==> src/rtl/tlm_batch_sched.sv <==
// Ping-pong batch scheduler: requests NUM-pair batches from the host, buffers them in two banks
// and streams one {A,B} pair per cycle to the operand bfm until MAX_BATCHES have been issued.
module tlm_batch_sched #(
    parameter int unsigned NUM         = 16,
    parameter int unsigned ITEM_WIDTH  = 8,
    parameter int unsigned MAX_BATCHES = 2000
) (
    input  logic                    clk_i,
    input  logic                    reset_ni,
    input  logic                    start_i,
    output logic                    batch_req_o,
    input  logic                    wr_valid_i,
    output logic                    wr_ready_o,
    input  logic [2*ITEM_WIDTH-1:0] wr_data_i,
    input  logic                    stall_i,
    output logic [ITEM_WIDTH-1:0]   a_o,
    output logic [ITEM_WIDTH-1:0]   b_o,
    output logic                    xmit_o,
    output logic                    batch_done_o,
    output logic [31:0]             batch_cnt_o,
    output logic                    busy_o,
    output logic                    done_o
);

    localparam int unsigned    IdxW    = $clog2(NUM);
    localparam logic [IdxW-1:0] LastIdx = IdxW'(NUM - 1);
    localparam logic [31:0]    MaxCnt  = 32'(MAX_BATCHES);

    typedef enum logic [1:0] {StIdle, StRun, StFinish} state_e;
    typedef enum logic [1:0] {BkEmpty, BkFilling, BkFull, BkDraining} bank_e;

    state_e                  state_q, state_d;
    bank_e                   bank_q [2];
    bank_e                   bank_d [2];
    logic [1:0]              pend_q, pend_d;
    logic                    fill_q, fill_d;
    logic                    drain_q, drain_d;
    logic [IdxW-1:0]         wr_idx_q, wr_idx_d;
    logic [IdxW-1:0]         rd_idx_q, rd_idx_d;
    logic [31:0]             req_cnt_q, req_cnt_d;
    logic [31:0]             batch_cnt_q, batch_cnt_d;
    logic [ITEM_WIDTH-1:0]   a_q, a_d, b_q, b_d;
    logic                    xmit_q, xmit_d;
    logic                    bdone_q, bdone_d;
    logic [2*ITEM_WIDTH-1:0] mem_q [2][NUM];

    logic                    run, enter_run, req_ok, req_fire, req_bank;
    logic [1:0]              can_req, granted;
    logic                    wr_ready, wr_fire, fill_last;
    logic                    rd_ok, rd_last;
    logic [2*ITEM_WIDTH-1:0] rd_word;

    assign run       = (state_q == StRun);
    assign enter_run = start_i && (state_q != StRun);
    assign req_ok    = run && ((MaxCnt == 32'd0) || (req_cnt_q < MaxCnt));

    always_comb begin
        for (int i = 0; i < 2; i++) begin
            can_req[i] = (bank_q[i] == BkEmpty) && !pend_q[i];
        end
    end

    // Prefer the bank the host will write next so a late request never blocks the fill pointer.
    assign req_bank  = can_req[fill_q] ? fill_q : !fill_q;
    assign req_fire  = req_ok && (can_req != 2'b00);
    assign granted   = pend_q | (req_fire ? (2'b01 << req_bank) : 2'b00);
    assign wr_ready  = run && granted[fill_q];
    assign wr_fire   = wr_valid_i && wr_ready;
    assign fill_last = wr_fire && (wr_idx_q == LastIdx);

    assign rd_ok   = run && !stall_i &&
                     ((bank_q[drain_q] == BkFull) || (bank_q[drain_q] == BkDraining));
    assign rd_last = rd_ok && (rd_idx_q == LastIdx);
    assign rd_word = mem_q[drain_q][rd_idx_q];

    always_ff @(posedge clk_i) begin
        if (!reset_ni) begin
            state_q <= StIdle;
        end else begin
            state_q <= state_d;
        end
    end

    always_comb begin
        state_d = state_q;
        unique case (state_q)
            StIdle:   if (start_i) state_d = StRun;
            StRun:    if ((MaxCnt != 32'd0) && (batch_cnt_q == MaxCnt)) state_d = StFinish;
            StFinish: if (start_i) state_d = StRun;
            default:  state_d = StIdle;
        endcase
    end

    always_comb begin
        batch_req_o  = req_fire;
        wr_ready_o   = wr_ready;
        busy_o       = run;
        done_o       = (state_q == StFinish);
        a_o          = a_q;
        b_o          = b_q;
        xmit_o       = xmit_q;
        batch_done_o = bdone_q;
        batch_cnt_o  = batch_cnt_q;
    end

    always_comb begin
        bank_d      = bank_q;
        pend_d      = pend_q;
        fill_d      = fill_q;
        drain_d     = drain_q;
        wr_idx_d    = wr_idx_q;
        rd_idx_d    = rd_idx_q;
        req_cnt_d   = req_cnt_q;
        batch_cnt_d = batch_cnt_q;
        a_d         = a_q;
        b_d         = b_q;
        xmit_d      = 1'b0;
        bdone_d     = 1'b0;
        if (enter_run) begin
            bank_d[0]   = BkEmpty;
            bank_d[1]   = BkEmpty;
            pend_d      = 2'b00;
            fill_d      = 1'b0;
            drain_d     = 1'b0;
            wr_idx_d    = '0;
            rd_idx_d    = '0;
            req_cnt_d   = 32'd0;
            batch_cnt_d = 32'd0;
        end else begin
            if (req_fire) begin
                pend_d[req_bank] = 1'b1;
                req_cnt_d        = req_cnt_q + 32'd1;
            end
            if (wr_fire) begin
                if (fill_last) begin
                    bank_d[fill_q] = BkFull;
                    pend_d[fill_q] = 1'b0;
                    fill_d         = !fill_q;
                    wr_idx_d       = '0;
                end else begin
                    bank_d[fill_q] = BkFilling;
                    wr_idx_d       = wr_idx_q + 1'b1;
                end
            end
            // Fill and drain always target different banks, so both updates can land together.
            if (rd_ok) begin
                a_d    = rd_word[ITEM_WIDTH-1:0];
                b_d    = rd_word[2*ITEM_WIDTH-1:ITEM_WIDTH];
                xmit_d = 1'b1;
                if (rd_last) begin
                    bank_d[drain_q] = BkEmpty;
                    drain_d         = !drain_q;
                    rd_idx_d        = '0;
                    bdone_d         = 1'b1;
                    batch_cnt_d     = batch_cnt_q + 32'd1;
                end else begin
                    bank_d[drain_q] = BkDraining;
                    rd_idx_d        = rd_idx_q + 1'b1;
                end
            end
        end
    end

    always_ff @(posedge clk_i) begin
        if (!reset_ni) begin
            bank_q[0]   <= BkEmpty;
            bank_q[1]   <= BkEmpty;
            pend_q      <= 2'b00;
            fill_q      <= 1'b0;
            drain_q     <= 1'b0;
            wr_idx_q    <= '0;
            rd_idx_q    <= '0;
            req_cnt_q   <= 32'd0;
            batch_cnt_q <= 32'd0;
            a_q         <= '0;
            b_q         <= '0;
            xmit_q      <= 1'b0;
            bdone_q     <= 1'b0;
        end else begin
            bank_q      <= bank_d;
            pend_q      <= pend_d;
            fill_q      <= fill_d;
            drain_q     <= drain_d;
            wr_idx_q    <= wr_idx_d;
            rd_idx_q    <= rd_idx_d;
            req_cnt_q   <= req_cnt_d;
            batch_cnt_q <= batch_cnt_d;
            a_q         <= a_d;
            b_q         <= b_d;
            xmit_q      <= xmit_d;
            bdone_q     <= bdone_d;
        end
    end

    // Bank contents carry no reset; bank state alone decides what is valid.
    always_ff @(posedge clk_i) begin
        if (wr_fire) begin
            mem_q[fill_q][wr_idx_q] <= wr_data_i;
        end
    end

endmodule

==> config.mk <==
export PLATFORM = ihp-sg13g2
export DESIGN_NAME = tlm_batch_sched
export DESIGN_NICKNAME = d
export VERILOG_FILES = /design/src/rtl/tlm_batch_sched.sv
export SDC_FILE = /design/constraint.sdc
export NUM_CORES = 1
export LEC_CHECK = 0
export ABC_AREA = 1
export BUFFER_PORTS_ARGS = -buffer_cell sg13g2_buf_1
export CAP_MARGIN = 15
export CORE_AREA = 24 24 317 320
export CTS_BUF_LIST = sg13g2_buf_2 sg13g2_buf_4 sg13g2_buf_8
export DETAILED_ROUTE_END_ITERATION = 16
export DIE_AREA = 0 0 341 344
export GPL_ROUTABILITY_DRIVEN = 0
export HOLD_SLACK_MARGIN = 0.05
export MAX_ROUTING_LAYER = Metal4
export PLACE_DENSITY = 0.85
export SLEW_MARGIN = 20
export SYNTH_ARGS = -nofsm -noshare
export SYNTH_HDL_FRONTEND = slang
export SYNTH_SLANG_ARGS = --single-unit
==> constraint.sdc <==
create_clock -name clk_i -period 2.1 [get_ports clk_i]
set_input_delay 0.42 -clock clk_i [delete_from_list [all_inputs] [get_ports clk_i]]
set_output_delay 0.42 -clock clk_i [all_outputs]
set_load 0.01 [all_outputs]
## After elaboration in Yosys (flattened, before gate mapping)

Memory sizes are Yosys's and may differ from the RTL's. A register that Yosys moved wholly into a read port is not among the register bits.
Index checks and enable logic that the tools add are counted.

- Register bits after elaboration: 100
- Bits in latches: 0
- RAM bits: 512
- Bits in read-only memories: 0
- Output and inout port bits: 54
- Word-level logic and storage cells: 137
- Memories kept: 1

Memories:

| memory | depth | width | read ports | clocked after Yosys merged registers in | wr ports | RTL line | text |
|---|---|---|---|---|---|---|---|
| mem_q | 2 | 256 | 1 | 1 | 1 | 45 | `logic [2*ITEM_WIDTH-1:0] mem_q [2][NUM];` |

- Add/subtract/negate cells: 4
- Multipliers: 0
- Divide/modulo/power cells: 0
- Magnitude comparators: 12
- Eq/ne operators: 10
- Shift-type cells: 1
- Multiplexer cells: 42
- Bitwise logic cells: 20
- Reduce and logical (&&, ||, !) cells: 33

Operators by type and width:

| cell | number |
|---|---|
| $mux W256 | 1 |
| $add A32 B1 Y32 const B | 2 |
| $bmux W16 S4 | 1 |
| $demux W16 S4 | 1 |
| $mux W16 | 3 |
| $eq A32 B11 Y1 const B | 1 |
| $lt A32 B11 Y1 const B | 1 |
| $mux W4 | 7 |
| $mux W2 | 12 |
| $logic_and A1 B1 Y1 | 16 |
| $mux W1 | 12 |
| $ge A5 B5 Y1 const B | 2 |
| $not A4 Y5 | 2 |
| $add A4 B1 Y4 const B | 2 |
| $eq A4 B4 Y1 const B | 2 |
| $or A2 B2 Y2 | 4 |
| $reduce_and A2 Y1 | 4 |
| $and A2 B2 Y2 | 3 |
| $eq A2 B2 Y1 const B | 3 |
| $logic_not A2 Y1 | 3 |
| $ne A2 B1 Y1 const B | 3 |
| $not A2 Y2 | 3 |
| $logic_not A1 Y1 | 5 |
| $lt A5 B1 Y1 const B | 1 |
| 18 further kinds | 28 |

## Longest topological paths before layout

- Depth after elaboration: 19
- Gate-level depth with buffers: 20
- Gate-level depth less buffers: 15

## Worst setup path after synthesis

No wires, ideal clock.

- Path kind: input to register
- Start: input port stall_i
- End: register batch_cnt_q[18], in the netlist batch_cnt_o[18]
- Data arrival time: 1591 ps
- Slack: 390 ps
- Stages on the path: 15
- Cell sequence: inv_1 > nand4_1 > nand2_2 > buf_8 > nand2_2 > nor2_2 > nand2_1 > nor2_2 > nand4_1 > buf_2 > nor3_2 > buf_4 > and2_1 > nor2_1 > nor2_2

- Word-level cells in the longest chain between the ends: 5

Ends and longest elaborated chain:

| element | RTL line | text |
|---|---|---|
| start, declared | 15 | `input logic stall_i,` |
| $logic_not A1 Y1 * | 71 | `assign rd_ok = run && !stall_i &&` |
| $logic_and A1 B1 Y1 * (2 in series) | 71 |  |
| $logic_and A1 B1 Y1 | 73 | `assign rd_last = rd_ok && (rd_idx_q == LastIdx);` |
| $reduce_and A2 Y1 (no source line) * | n/a |  |
| end signal, assigned | 187 | `batch_cnt_q <= batch_cnt_d;` |
| end, declared | 41 | `logic [31:0] batch_cnt_q, batch_cnt_d;` |

Mark *: on every way between the ends. The rest lies on a longest branch, timed or not.
A chain may end at the register's enable or synchronous reset.

==> results.json <==
{
  "yosysSeqAreaShare_pct": 56.0,
  "min-delay-path-class": "input port to flip-flop",
  "cts_hold_repair.buffers": 0,
  "tritoncts_num_sinks": 613,
  "setup.worst_path.end_class": "flip-flop",
  "post_route_cells_drive_above_1_share_pct": 5.78,
  "synth_seq_cells": 613,
  "metal3_wirelength_from_detailed_routing_um": 48900,
  "number_of_h_tree_branching_levels": 4,
  "die_h_um": 344,
  "max_cap_viols": 0,
  "clockRootBuffer": "sg13g2_buf_8",
  "cts.path.max_buffers": 3,
  "start_util_pct": 63.0,
  "required_ps": 2350,
  "report.final.slew_viol_count": 0,
  "violations": "max-fanout violations",
  "routed.top_layer": "Metal4",
  "cts_made_buffers": 94,
  "relSlewSlack_pct": 82.4,
  "internal_power_w": 0.0196,
  "critPathLaunchType": "flip-flop",
  "switching_part_of_the_total_pct": 15.2,
  "power.ir.vdd_worst_mv": 13.4,
  "placed_area_mm2": 0.0595,
  "clkPwrFrac_pct": 27.2,
  "metal4_wirelength_um": 7990,
  "drv_fanout": 1,
  "synthDistinctLibCells": 31,
  "initialDrtViolationCount": 1763,
  "grt_setup_unrepaired": "no",
  "tap-cell-count": 0,
  "io_pins": 75,
  "grt_first_pass_wirelength_um": 169000,
  "synth-warning-count": 1,
  "gr-usage-all-layers_pct": 16.9,
  "final_common_cell": "sg13g2_o21ai_1",
  "post-dp-hpwl_um": 84100,
  "fin_skew_ps": 13.7,
  "antenna_found_initial": 0,
  "final_period_minus_worst_setup_slack_ps": 2060,
  "fp.coreArea_mm2": 0.0852,
  "routedLengthmetal2_um": 54400,
  "numPortBuffers": 74,
  "power_leakage_nw": 1770,
  "cell_area_after_synthesis_mm2": 0.0537,
  "timing.final.setup_violations": 0,
  "timing.critical_path.arrival_ps": 2310,
  "globalRouteOverflowTotal": 0,
  "actual_slew_at_the_worst_max_slew_pin_ps": 442,
  "report.final.hold_viol_count": 0,
  "detail_route.drc_violations": 0,
  "filler_cell_count": 3838,
  "comb_power_share_pct": 3.7,
  "run_status": "complete, but fails checks",
  "finish.instance_area_mm2": 0.0620,
  "path_class": "flip-flop to flip-flop",
  "setup_total_negative_slack_ps": 0,
  "syn_to_final_growth_pct": 15.5,
  "row_count": 77,
  "final_net_count": 4307,
  "grt_max_degree": 17,
  "number_of_vias_after_detailed_routing": 25300,
  "dr.pass1.iters": 5,
  "clock_latency_ps": 380,
  "cts_tree": "built",
  "switching_power_w": 0.00352,
  "post_synthesis_cells": 3330,
  "grt_pass1_vias": 24500,
  "die_w_um": 341,
  "fmax_mhz": 486,
  "n_antenna_cell": 0,
  "power_density_mw_per_mm2": 373,
  "die_area_mm2": 0.117,
  "power_frac_seq_pct": 69.1,
  "wl_um": 111000,
  "ant_nets": 0,
  "vias_per_instance": 5.90,
  "fin_crit_sh_pct": 97.9,
  "most-common-layout-cells": "sg13g2_o21ai_1 (642), sg13g2_dfrbpq_1 (613), sg13g2_tiehi (613)",
  "routed_wire_length_per_instance_um": 25.9,
  "path_clk_slew_ps": 30,
  "timing.critical_path.fanout_max": 8,
  "syn_area_cell_um2": 16.1
}
## cells in the mapped netlist
master             n  area (um^2)
sg13g2_nor2b_1    31          281
sg13g2_nand2b_1  235         2130
sg13g2_o21ai_1   642         5820
sg13g2_and2_1      5         45.4
sg13g2_nor2_1     99          719
sg13g2_buf_2      41          372
sg13g2_nand3b_1   13          165
sg13g2_buf_1     180         1310
sg13g2_nand2b_2    1         14.5
sg13g2_nor3_1     38          345
sg13g2_nand4_1    72          784
sg13g2_a22oi_1    12          130
sg13g2_mux2_1     24          435
sg13g2_dfrbpq_1  613        30000
sg13g2_or4_1       1         14.5
sg13g2_buf_8       2         47.2
sg13g2_nor2_2      7         76.2
sg13g2_xnor2_1     3         43.5
sg13g2_and3_1      4         50.8
sg13g2_tiehi       1         7.26
sg13g2_buf_4      94         1360
sg13g2_nor4_1      7         76.2
sg13g2_nand3_1   181         1640
sg13g2_nor2b_2     5         63.5
sg13g2_nand2_1   582         4220
sg13g2_inv_1     192         1050
sg13g2_inv_2       3         21.8
sg13g2_nor3_2      4         65.3
sg13g2_nand2_2     6         65.3
sg13g2_a21oi_1   186         1690
sg13g2_a21o_1     46          584
## stage by stage
stage | hold WS, ps | cells | power, W | setup WS [ps] | utilization, %
floorplan | 254 | 3942 | 0.0166 | 390 | -
global placement | 264 | 4185 | 0.0169 | 80.5 | 69.8
CTS | 171 | 4283 | 0.0231 | 22.3 | 72.5
global route | 165 | 4288 | 0.0236 | 8.79 | 72.7
detailed placement | 266 | 4185 | 0.0169 | 69.6 | 69.8
finish | 219 | 4288 | 0.0231 | 43.2 | 72.7
## worst max-delay path, cell delays in order, from the launching register on
cell	delay, ps
sg13g2_dfrbpq_1	320
sg13g2_buf_16	150
sg13g2_buf_1	150
sg13g2_buf_1	180
sg13g2_buf_1	180
sg13g2_a21oi_1	90
sg13g2_o21ai_1	50
sg13g2_nand4_1	270
sg13g2_nand3_1	190
sg13g2_a21oi_1	150
sg13g2_a21oi_1	120
sg13g2_nor2_1	70
## kinds of logic after synthesis
kind of cell / after synthesis / share of synthesized area, %
AOI/OAI and AO/OA: 886 / 15.3
and+or+nand+nor: 1291 / 20.1
muxes: 24 / 0.811
xor gates and xnor gates: 3 / 0.0811
buffers and inverters: 512 / 7.75
DFF: 613 / 56.0
other: 1 / 0.0135
## metal layers
metal,global-route usage (%),up-vias
Metal1,-,12800
Metal2,29.4,11500
Metal5,-,-
Metal4,1.21,0
Metal3,19.4,980
## state kept, by name, indices dropped and copies added (netlist names), named ones only
register / flops
bank_q: 4
rd_idx_q: 4
xmit_o: 1
a_o: 8
mem_q: 512
req_cnt_q: 32
wr_idx_q: 4
batch_done_o: 1
fill_q: 1
pend_q: 2
b_o: 8
state_q: 2
drain_q: 1
batch_cnt_o: 32
## final cells by class
| type | count | area, um^2 | share of cell area (%) |
|---|---|---|---|
| flip-flops and latches | 613 | 30000 | 48.5 |
| tie cells | 613 | 4450 | 7.18 |
| repair buffers | 565 | 4620 | 7.46 |
| multi-input cells | 2204 | 19500 | 31.5 |
| inverters | 195 | 1070 | 1.72 |
| clock buffers | 98 | 2310 | 3.73 |
## path summary, 6_finish.rpt
path                   end  slack (ps)          start  cells past startpoint
max                 b_o[4]          40      flip-flop                     11
min          mem_q[1][133]         220   wr_data_i[5]                      3
max reg2reg         b_o[4]          40      flip-flop                     11
min reg2reg  req_cnt_q[16]         270  req_cnt_q[16]                      1
## power by group through the flow
stage	Clock (W)	Sequential (W)	Combinational [W]
6_report	0.00630	0.0160	0.000851
5_1_grt	0.00670	0.0160	0.000937
4_1_cts	0.00630	0.0160	0.000816
3_5_place_dp	0	0.0161	0.000811
3_3_place_gp	0	0.0161	0.000797
2_1_floorplan	0	0.0161	0.000494
## timing repair
| action | 4_1_cts | 5_1_grt |
|---|---|---|
| resized for setup | 0 | 41 |
| setup buffers | 0 | 5 |
| setup endpoints to repair | 0 | 241 |
No activity file was read; power rests on OpenSTA's default activity.
